==> src/rtl/scan_display_ctrl.sv <==
// Time-multiplexed NUM_DIGITS x 7-segment controller with a frame-synchronous shadow buffer,
// hex decode and leading-zero blanking. Optional brightness PWM: define BRIGHTNESS_PWM_EN.
module scan_display_ctrl #(
  parameter int NUM_DIGITS     = 4,
  parameter int SCAN_DIV       = 50000,
  parameter bit SEL_ACTIVE_LOW = 1'b0
) (
  input  logic                    clk,
  input  logic                    rst,
  input  logic [4*NUM_DIGITS-1:0] data_in,
  input  logic [NUM_DIGITS-1:0]   dp_in,
  input  logic                    load,
  input  logic                    lzb_en,
`ifdef BRIGHTNESS_PWM_EN
  input  logic [3:0]              duty,
`endif
  output logic [NUM_DIGITS-1:0]   select,
  output logic [6:0]              seg_out,
  output logic                    dp_out,
  output logic                    frame_done
);

  localparam int CW = $clog2(SCAN_DIV);
  localparam int IW = $clog2(NUM_DIGITS);
  localparam logic [CW-1:0]         SLOT_LAST = CW'(SCAN_DIV - 1);
  localparam logic [IW-1:0]         IDX_LAST  = IW'(NUM_DIGITS - 1);
  localparam logic [NUM_DIGITS-1:0] SEL_OFF   = {NUM_DIGITS{SEL_ACTIVE_LOW}};

  logic [CW-1:0]           slot_cnt_q, slot_cnt_d;
  logic [IW-1:0]           idx_q, idx_d;
  logic [4*NUM_DIGITS-1:0] pend_q, pend_d, shadow_q, shadow_d;
  logic [NUM_DIGITS-1:0]   pend_dp_q, pend_dp_d, shadow_dp_q, shadow_dp_d;
  logic                    pend_flag_q, pend_flag_d;
  logic [NUM_DIGITS-1:0]   select_q, select_d;
  logic [6:0]              seg_q, seg_d;
  logic                    dp_q, dp_d;
  logic                    frame_done_q, frame_done_d;

  logic                    slot_end, wrap, in_window, zero_above;
  logic [3:0]              cur_nib;
  logic [NUM_DIGITS-1:0]   blank_vec;

`ifdef BRIGHTNESS_PWM_EN
  logic [3:0]  duty_q, duty_d;
  logic [39:0] win_lhs, win_rhs;
`endif

  function automatic logic [6:0] hex7(input logic [3:0] n);
    case (n)
      4'h0: hex7 = 7'b1111110;
      4'h1: hex7 = 7'b0110000;
      4'h2: hex7 = 7'b1101101;
      4'h3: hex7 = 7'b1111001;
      4'h4: hex7 = 7'b0110011;
      4'h5: hex7 = 7'b1011011;
      4'h6: hex7 = 7'b1011111;
      4'h7: hex7 = 7'b1110000;
      4'h8: hex7 = 7'b1111111;
      4'h9: hex7 = 7'b1111011;
      4'hA: hex7 = 7'b1110111;
      4'hB: hex7 = 7'b0011111;
      4'hC: hex7 = 7'b1001110;
      4'hD: hex7 = 7'b0111101;
      4'hE: hex7 = 7'b1001111;
      default: hex7 = 7'b1000111;
    endcase
  endfunction

  always_comb begin
    slot_end   = (slot_cnt_q == SLOT_LAST);
    wrap       = slot_end && (idx_q == IDX_LAST);
    slot_cnt_d = slot_end ? '0 : slot_cnt_q + CW'(1);
    idx_d      = idx_q;
    if (slot_end) idx_d = (idx_q == IDX_LAST) ? '0 : idx_q + IW'(1);

    // Shadow only changes at the frame boundary; a load on that very cycle bypasses pending.
    pend_d      = pend_q;
    pend_dp_d   = pend_dp_q;
    pend_flag_d = pend_flag_q;
    shadow_d    = shadow_q;
    shadow_dp_d = shadow_dp_q;
    if (wrap) begin
      if (load) begin
        shadow_d    = data_in;
        shadow_dp_d = dp_in;
        pend_flag_d = 1'b0;
      end else if (pend_flag_q) begin
        shadow_d    = pend_q;
        shadow_dp_d = pend_dp_q;
        pend_flag_d = 1'b0;
      end
    end else if (load) begin
      pend_d      = data_in;
      pend_dp_d   = dp_in;
      pend_flag_d = 1'b1;
    end

    zero_above = 1'b1;
    blank_vec  = '0;
    for (int i = NUM_DIGITS - 1; i >= 0; i--) begin
      zero_above   = zero_above && (shadow_q[4*i +: 4] == 4'h0);
      blank_vec[i] = zero_above && (i != 0);
    end
    cur_nib = shadow_q[4*int'(idx_q) +: 4];

`ifdef BRIGHTNESS_PWM_EN
    duty_d    = (slot_cnt_q == '0) ? duty : duty_q;
    win_lhs   = 40'(slot_cnt_q) << 4;
    win_rhs   = 40'({1'b0, duty_d} + 5'd1) * 40'(SCAN_DIV);
    in_window = (win_lhs < win_rhs);
`else
    in_window = 1'b1;
`endif

    select_d     = in_window ? ((NUM_DIGITS'(1) << idx_q) ^ SEL_OFF) : SEL_OFF;
    seg_d        = (lzb_en && blank_vec[idx_q]) ? 7'b0 : hex7(cur_nib);
    dp_d         = shadow_dp_q[idx_q];
    frame_done_d = wrap;
  end

  always_ff @(posedge clk or posedge rst) begin
    if (rst) begin
      slot_cnt_q   <= '0;
      idx_q        <= '0;
      pend_q       <= '0;
      pend_dp_q    <= '0;
      pend_flag_q  <= 1'b0;
      shadow_q     <= '0;
      shadow_dp_q  <= '0;
      select_q     <= SEL_OFF;
      seg_q        <= '0;
      dp_q         <= 1'b0;
      frame_done_q <= 1'b0;
    end else begin
      slot_cnt_q   <= slot_cnt_d;
      idx_q        <= idx_d;
      pend_q       <= pend_d;
      pend_dp_q    <= pend_dp_d;
      pend_flag_q  <= pend_flag_d;
      shadow_q     <= shadow_d;
      shadow_dp_q  <= shadow_dp_d;
      select_q     <= select_d;
      seg_q        <= seg_d;
      dp_q         <= dp_d;
      frame_done_q <= frame_done_d;
    end
  end

`ifdef BRIGHTNESS_PWM_EN
  always_ff @(posedge clk or posedge rst) begin
    if (rst) duty_q <= 4'hF;
    else     duty_q <= duty_d;
  end
`endif

  assign select     = select_q;
  assign seg_out    = seg_q;
  assign dp_out     = dp_q;
  assign frame_done = frame_done_q;

endmodule

==> config.mk <==
export PLATFORM = ihp-sg13g2
export DESIGN_NAME = scan_display_ctrl
export DESIGN_NICKNAME = d
export VERILOG_FILES = /design/src/rtl/scan_display_ctrl.sv
export SDC_FILE = /design/constraint.sdc
export NUM_CORES = 1
export LEC_CHECK = 0
export ABC_AREA = 1
export ABC_CLOCK_PERIOD_IN_PS = 1500
export BUFFER_PORTS_ARGS = -buffer_cell sg13g2_buf_1
export CAP_MARGIN = 40
export CORE_ASPECT_RATIO = 0.9
export CORE_MARGIN = 24
export CORE_UTILIZATION = 53
export CTS_BUF_LIST = sg13g2_buf_4
export CTS_CLUSTER_DIAMETER = 50
export DETAILED_ROUTE_END_ITERATION = 8
export GPL_ROUTABILITY_DRIVEN = 0
export GPL_TIMING_DRIVEN = 0
export PLACE_DENSITY_LB_ADDON = 0.08
export SKIP_CTS_REPAIR_TIMING = 1
export SLEW_MARGIN = 30
export SYNTH_ARGS = -nofsm -noshare
export SYNTH_HDL_FRONTEND = slang
export SYNTH_SLANG_ARGS = --single-unit
==> constraint.sdc <==
create_clock -name clk -period 1.5 [get_ports clk]
set_clock_uncertainty 0.05 [all_clocks]
set_input_delay 0.075 -clock clk [delete_from_list [all_inputs] [get_ports clk]]
set_output_delay 0.075 -clock clk [all_outputs]
set_load 0.005 [all_outputs]
==> impl_metrics.toml, run 1 <==
[detailed_routing]
first_iter_violations = 158
wl_per_cell_um = 22.5
dr.max_layer_used = "Metal4"
drc = 0
wl_metal4_um = 327
routed_wl_um = 11000
drtAntennaViolNets = 0
dr_wl_metal3_um = 4680
vias = 2749
wl_metal2_um = 6030
dr.pass1.iters = 5
vias_per_cell = 5.61

[die]
dieWidth_um = 160
rows = 26
start_util = 0.546
io_pins = 37
num_tap_cells = 0
die_y_um = 149
core_um2 = 11000
dieArea_um2 = 23900

[sta]
rsz0062_at_grt = "true"
setup_viol_count_final = 3
finalMaxSlewViolations = 0
max_clock_freq_mhz = 625
max_slew_margin = 0.889
tightest_slew_ns = 0.278
fin_tns_setup_ns = -0.227
hold_viol_final = 0
drv_fanout = 1
finalCritPeriodShare = 1.07
fin_crit_ns = 1.60
setup_slack_ns = -0.100

[pwr]
switchingPower_uw = 621
power.density_nw_per_um2 = 511
seqPwrFrac = 0.701
p_sw_frac = 0.161
p_leak_uw = 0.266
peakVddDrop_mv = 4.28
clockPowerShare = 0.228
comb_power_share = 0.071
p_int_uw = 3230
power_uw = 3850

[cts]
cts_buffer_depth = 2
clock_latency_ns = 0.28
cts_root_buffer = "buf_4"
path_clk_slew_ns = 0.04
tritoncts = "built"
cts_made_buffers = 17
htreeDepth = 4
cts.sinks = 72

[placement]
pre_cts_ws_ns = -0.296
portBuffers = 35
placed_area_um2 = 6420
dpl.hpwl_um = 7730

[logic_synthesis]
synth.distinct_cells = 28
synth.avg_cell_area_um2 = 16.8
syn_inst = 358
ys_warn_count = 1
syn-num-nets = 382
ys_seq_area_frac = 0.588
synth_seq_cells = 72
synthFlopType = "dfrbpq_1"
synthesis.area_um2 = 6000

[cells_and_area]
layout-drive-gt1-share = 0.131
diodes = 0
final_util = 0.685
final_common_cell = "buf_1"
nets = 508
final_cell_mix = "83 x buf_1, 65 x dfrbpq_1, 49 x inv_1"
fillers = 539
areaGrowthSynthToFinish_pct = 25.4
fin_area_um2 = 7520

[flow_run]
cap_violations = 0

[min_path]
whs_endpoint = "pend_flag_q"
min_path_type = "in -> reg"
min_path_cells = 3
min_from = "load"

[outcome]
violations = "fanout limit, setup timing"
outcome = "finished, violations left"

[grt]
grt_max_degree = 17
grt_pass1_wl_um = 17000
first_global_vias = 2790
grt_usage = 0.0629
antenna_found_initial = 0
grt_overflow = 0

[setup_path]
reg2reg_from = "slot_cnt_q[1]"
cp.arrival_ns = 1.72
end_kind = "flip-flop"
r2r_cells = 10
startpoint_type = "flip-flop"
worstSetupPathType = "reg -> reg"
regToRegSetupSlack_ns = -0.1
crit_required_ns = 1.62
worstReg2RegEnd = "slot_cnt_q[15]"
worstPathMaxFanout = 4
[layer usage]
metal / vias up / global-route usage
Metal3: 42 / 0.0996
Metal5: - / 0
Metal4: 0 / 0.00116
Metal2: 1221 / 0.158
Metal1: 1486 / -
[worst max-delay path: stages (launching register included)]
cell and delay [ns]:
dfrbpq_2 0.20, nand2_2 0.07, nor3_2 0.13, buf_2 0.11
nand4_1 0.16, nor3_2 0.17, nand4_1 0.21, nor3_2 0.19
nand3_1 0.13, nand2_1 0.06, nor2b_2 0.03
[state kept, by name (all words and copies together), names as in the netlist]
signal,flops
pend_q,16
shadow_q,16
slot_cnt_q,16
seg_out,7
pend_dp_q,4
select,4
shadow_dp_q,4
idx_q,2
dp_out,1
frame_done,1
pend_flag_q,1
[per-stage QoR]
step | hold WS, ns | cells
3_5_place_dp | 0.219 | 416
5_1_grt | 0.0552 | 490
6_report | 0.0721 | 490
2_1_floorplan | 0.147 | 358
3_3_place_gp | 0.211 | 393
4_1_cts | -0.0869 | 441
[cells by family (layout without fill, tap and decap cells)]
| kind of cell | count (synthesis) | after routing | share of synthesized area |
|---|---|---|---|
| AOI/OAI and AO/OA | 83 | 83 | 0.137 |
| xor gates and xnor gates | 7 | 7 | 0.0169 |
| buffers and inverters | 61 | 193 | 0.0623 |
| DFF | 72 | 72 | 0.588 |
| muxes | 6 | 6 | 0.0181 |
| and+or+nand+nor | 129 | 129 | 0.178 |
[Yosys cell counts, drive strengths merged (6+ instances only)]
master,count,area share
dfrbpq,72,0.59
a21o,13,0.028
nor2b,8,0.013
buf,15,0.021
mux2,6,0.018
nand2b,7,0.011
nor3,12,0.022
inv,46,0.042
o21ai,32,0.048
a21oi,31,0.047
nand2,38,0.047
nor2,49,0.059
[power groups by stage]
stage,logic (µW),registers [µW],clock network (µW)
finish,273,2700,878
global route,310,2700,980
CTS,227,2690,896
detailed placement,225,2720,0
global placement,209,2720,0
floorplan,146,2720,0
[worst max-delay path by stage]
| stage | end | start | depth (start not counted) | slack (ns) |
|---|---|---|---|---|
| after floorplan | slot_cnt_q[15] | slot_cnt_q[0] | 9 | 0.04 |
| after global placement | pend_q[9] | slot_cnt_q[0] | 11 | -0.18 |
| after detailed placement | pend_q[6] | slot_cnt_q[0] | 13 | -0.30 |
| after CTS | pend_q[3] | slot_cnt_q[0] | 13 | -0.32 |
| after global routing | slot_cnt_q[15] | slot_cnt_q[1] | 10 | -0.25 |
| final | slot_cnt_q[15] | slot_cnt_q[1] | 10 | -0.1 |
[layout make-up]
cell class                 instances  area, µm²  share of cell area
timing repair buffer             107       1080               0.143
multi-input combinational        225       2140               0.284
clock inverter                     8       43.5             0.00579
clock buffer                      17        247              0.0328
inverter                          46        259              0.0345
sequential                        72       3540               0.470
buffer                            15        220              0.0292
Note: power is estimated with default switching activity, not from simulation.
==> inputs of run 2 (changes only) <==
Settings changed: CELL_PAD_IN_SITES_DETAIL_PLACEMENT set to 1, CELL_PAD_IN_SITES_GLOBAL_PLACEMENT set to 2, CORE_UTILIZATION 53 to 36.
==> run 2 against run 1 <==
Compared with the run above: the run still ends with fanout limit, setup timing unresolved; non-clock buffer count is 19 higher; final area is 8.5% higher; count of clock-buffer cells in the layout stayed put; wire length is 19% higher; largest power group unchanged; highest routed layer unchanged.
==> impl_metrics.toml, run 2 (synthesis results as in run 1) <==
[sta]
hold_viol_final = 0
setup_slack_ns = -0.124
max_slew_margin = 0.906
rsz0062_at_grt = "true"
max_clock_freq_mhz = 616
fin_tns_setup_ns = -0.834
finalCritPeriodShare = 1.08
finalMaxSlewViolations = 0
setup_viol_count_final = 36
drv_fanout = 1
fin_crit_ns = 1.62
tightest_slew_ns = 0.235

[grt]
antenna_found_initial = 0
grt.metal3_usage = 0.0886
use_metal4 = 0
grt_overflow = 0
first_global_vias = 2892
grt.busiest_layer = "Metal2"
grt_use_metal2 = 0.128
grt_usage = 0.0530
grt_pass1_wl_um = 18500
grt_max_degree = 17

[cells_and_area]
final_common_cell = "buf_1"
final_cell_mix = "99 x buf_1, 66 x dfrbpq_1, 50 x inv_1"
final_cells = 509
nets = 527
layout-drive-gt1-share = 0.216
diodes = 0
fin_area_um2 = 8170
final_util = 0.513
top_regs = "pend_q: 16 flops, shadow_q: 16 flops, slot_cnt_q: 16 flops"
areaGrowthSynthToFinish_pct = 36.1

[die]
io_pins = 37
rows = 31
num_tap_cells = 0
core_um2 = 15900
start_util = 0.377
die_y_um = 170
dieArea_um2 = 31400
dieWidth_um = 184

[pwr]
power.density_nw_per_um2 = 479
p_leak_uw = 0.501
peakVddDrop_mv = 8.60

[detailed_routing]
wl_metal4_um = 85
dr_wl_metal3_um = 5620
routed_wl_um = 13100
first_iter_violations = 99
vias = 2835
wl_per_cell_um = 25.7
wl_metal2_um = 7400
drtAntennaViolNets = 0
drc = 0
dr.pass1.iters = 4
vias_per_cell = 5.57

[cts]
htreeDepth = 4
cts_root_buffer = "buf_4"
cts_made_buffers = 17
cts.sinks = 72
tritoncts = "built"
path_clk_slew_ns = 0.04
cts_buffer_depth = 2
clock_latency_ns = 0.29

[setup_path]
startpoint_type = "flip-flop"
worstSetupPathType = "reg -> reg"
r2r_cells = 18
cp.arrival_ns = 1.74
crit_required_ns = 1.61
worstPathMaxFanout = 3
end_kind = "flip-flop"

[placement]
dpl.hpwl_um = 8880
pre_cts_ws_ns = -0.377
place_inst = 417
portBuffers = 35
placed_area_um2 = 6430

[min_path]
min_path_type = "in -> async"

[outcome]
violations = "fanout limit, setup timing"
outcome = "finished, violations left"

[flow_run]
cap_violations = 0
-- run 2: cell type report --
type | instances | area (µm²)
plain buffers | 15 | 359
clock buffers | 17 | 247
clock inverters | 8 | 43.5
fillers | 1042 | 7750
inverters | 46 | 269
multi-input cells | 225 | 2320
flip-flops and latches | 72 | 3540
repair buffers | 126 | 1390
-- run 2: path summary, 6_finish.rpt --
check,to,from,slack (ns)
max reg2reg,slot_cnt_q[2],slot_cnt_q[0],-0.12
min,shadow_q[7],rst,0.09
min in group clk,pend_flag_q,load,0.11
max,slot_cnt_q[2],slot_cnt_q[0],-0.12
min reg2reg,slot_cnt_q[7],slot_cnt_q[7],0.24
max in group asynchronous,slot_cnt_q[14],rst,0.58
-- run 2: per-layer routing --
| metal | vias to the layer above | part of all wire |
|---|---|---|
| Metal3 | 24 | 0.43 |
| Metal5 | - | 0 |
| Metal4 | 0 | 0.0065 |
| Metal2 | 1295 | 0.56 |
| Metal1 | 1516 | - |
-- run 2: metrics by stage --
| stage | hold WS [ns] | power (µW) |
|---|---|---|
| 3_5_place_dp | 0.221 | 2950 |
| 5_1_grt | 0.0886 | 4070 |
| 3_3_place_gp | 0.216 | 2940 |
| 6_report | 0.0921 | 3910 |
| 2_1_floorplan | 0.147 | 2860 |
| 4_1_cts | -0.0915 | 3850 |
-- run 2: where the power goes --
| part | total [µW] | switching [µW] | internal, µW |
|---|---|---|---|
| registers | 2700 | 37.6 | 2660 |
| logic | 312 | 154 | 158 |
| clock network | 895 | 466 | 428 |
| total | 3910 | 658 | 3250 |
-- run 2: critical path, stage by stage (launching register included) --
cell and delay [ns]:
dfrbpq_2 0.20, nand2_2 0.08, buf_1 0.08, buf_1 0.06, buf_1 0.06, buf_1 0.06
buf_1 0.06, buf_1 0.06, buf_1 0.06, buf_1 0.08, buf_1 0.08, buf_1 0.07
buf_1 0.06, buf_1 0.06, buf_1 0.06, buf_1 0.06, buf_1 0.07, buf_1 0.09
xnor2_1 0.10
==> inputs of run 3 (changes only) <==
Settings changed: CORE_UTILIZATION 36 to 35, CTS_BUF_LIST sg13g2_buf_4 to not set.
==> run 3 against run 2 <==
Compared with the run above: clock power increased by 51%; wire length fell by 4.7%; the flow still finishes with violations (fanout limit, setup timing); sequential power is essentially flat; flip-flop and latch count unchanged; largest cell class unchanged.
==> impl_metrics.toml, run 3 (synthesis results as in run 1) <==
[cells_and_area]
nets = 516
layout-drive-gt1-share = 0.219
final_common_cell = "buf_1"
seqCellArea_um2 = 3540
final_cell_mix = "90 x buf_1, 64 x dfrbpq_1, 49 x inv_1"
fin_area_um2 = 8170
diodes = 0
areaGrowthSynthToFinish_pct = 36.2
final_cells = 498
multi_input_area_um2 = 2320
top_regs = "pend_q: 16 flops, shadow_q: 16 flops, slot_cnt_q: 16 flops"
fillers = 1094

[sta]
max_clock_freq_mhz = 616
drv_fanout = 1
tightest_slew_ns = 0.241
rsz0062_at_grt = "true"
max_slew_margin = 0.904
finalMaxSlewViolations = 0
setup_slack_ns = -0.123
setup_viol_count_final = 20
hold_viol_final = 0
fin_crit_ns = 1.62
finalCritPeriodShare = 1.08

[die]
rows = 32
die_y_um = 172
io_pins = 37
dieWidth_um = 186
start_util = 0.360
core_um2 = 16700
dieArea_um2 = 32000
num_tap_cells = 0

[grt]
grt_pass1_wl_um = 18800
grt_max_degree = 17
first_global_vias = 2925
grt_usage = 0.0533
antenna_found_initial = 0
grt_overflow = 0

[setup_path]
end_kind = "flip-flop"
cp.arrival_ns = 1.79
r2r_cells = 11
startpoint_type = "flip-flop"
crit_required_ns = 1.67
worstSetupPathType = "reg -> reg"
slowest_stage = "dfrbpq_2"
crit_chain = "nand2_2, nor3_2, buf_1, nand4_1, nor3_2, nand4_1, buf_2, nor3_2, nand2_2, nand2b_2, nor2b_2"
critPathBufInv = 2
critPathMaxStageDelay_ns = 0.19
worstPathMaxFanout = 4
crit_path_frequent_cell = "nor3_2"
critical_path.top_delay_family = "simple AND/OR/NAND/NOR gates"
cp_num_cells = 11

[min_path]
min_path_type = "in -> async"

[detailed_routing]
vias = 2780
drtAntennaViolNets = 0
drc = 0
wl_per_cell_um = 25.1
first_iter_violations = 74
routed_wl_um = 12500
vias_per_cell = 5.58
dr.pass1.iters = 4

[outcome]
violations = "fanout limit, setup timing"
outcome = "finished, violations left"

[cts]
htreeDepth = 4
tritoncts = "built"
clock_latency_ns = 0.33
cts_root_buffer = "buf_4"
path_clk_slew_ns = 0.03
cts_buffer_depth = 2
cts_made_buffers = 17
cts.sinks = 72

[pwr]
p_leak_uw = 0.554
power.density_nw_per_um2 = 536
power_uw = 4380
peakVddDrop_mv = 7.54

[placement]
portBuffers = 35
placed_area_um2 = 6420
dpl.hpwl_um = 9080
place_inst = 416

[flow_run]
cap_violations = 0
## run 3: metal layers
metal / vias to the layer above / track usage / wire, µm
Metal3: 4 / 0.0900 / 5580
Metal5: - / 0 / 0
Metal1: 1509 / - / -
Metal4: 0 / 0 / 5
Metal2: 1267 / 0.127 / 6910
## run 3: area by class of cell
class	count	area share
inverter	46	0.0331
clock buffer	17	0.0480
buffer	15	0.0375
sequential	72	0.433
multi-input combinational	225	0.284
clock inverter	8	0.00533
timing repair buffer	115	0.159
## run 3: final timing paths
| kind | start | endpoint | slack (ns) |
|---|---|---|---|
| max | slot_cnt_q[1] | slot_cnt_q[15] | -0.12 |
| min | rst | shadow_q[8] | 0.05 |
| max reg2reg | slot_cnt_q[1] | slot_cnt_q[15] | -0.12 |
| min reg2reg | slot_cnt_q[2] | slot_cnt_q[2] | 0.23 |
| max in group asynchronous | rst | select[0] | 0.61 |
| min in group clk | load | pend_flag_q | 0.06 |
## run 3: where the power goes
part / internal, µW / switching (µW) / total (µW)
Clock: 819 / 535 / 1350
Combinational: 160 / 155 / 315
Sequential: 2670 / 37.2 / 2710
Total: 3650 / 728 / 4380
## run 3: worst reg2reg max path, delay by kind of cell, from the launching register on
kind | cells | stage delay (ns)
simple gates | 9 | 1.07
flops | 1 | 0.19
buf+inv | 2 | 0.21
## run 3: stage by stage
stage / hold slack (ns) / worst slack [ns] / TNS, ns / utilization
global route: 0.0578 / -0.290 / -4.51 / 0.490
floorplan: 0.147 / 0.0388 / 0 / -
detailed placement: 0.220 / -0.407 / -12.05 / 0.385
global placement: 0.218 / -0.326 / -8.54 / 0.375
CTS: -0.135 / -0.425 / -12.96 / 0.412
finish: 0.0493 / -0.123 / -0.398 / 0.490
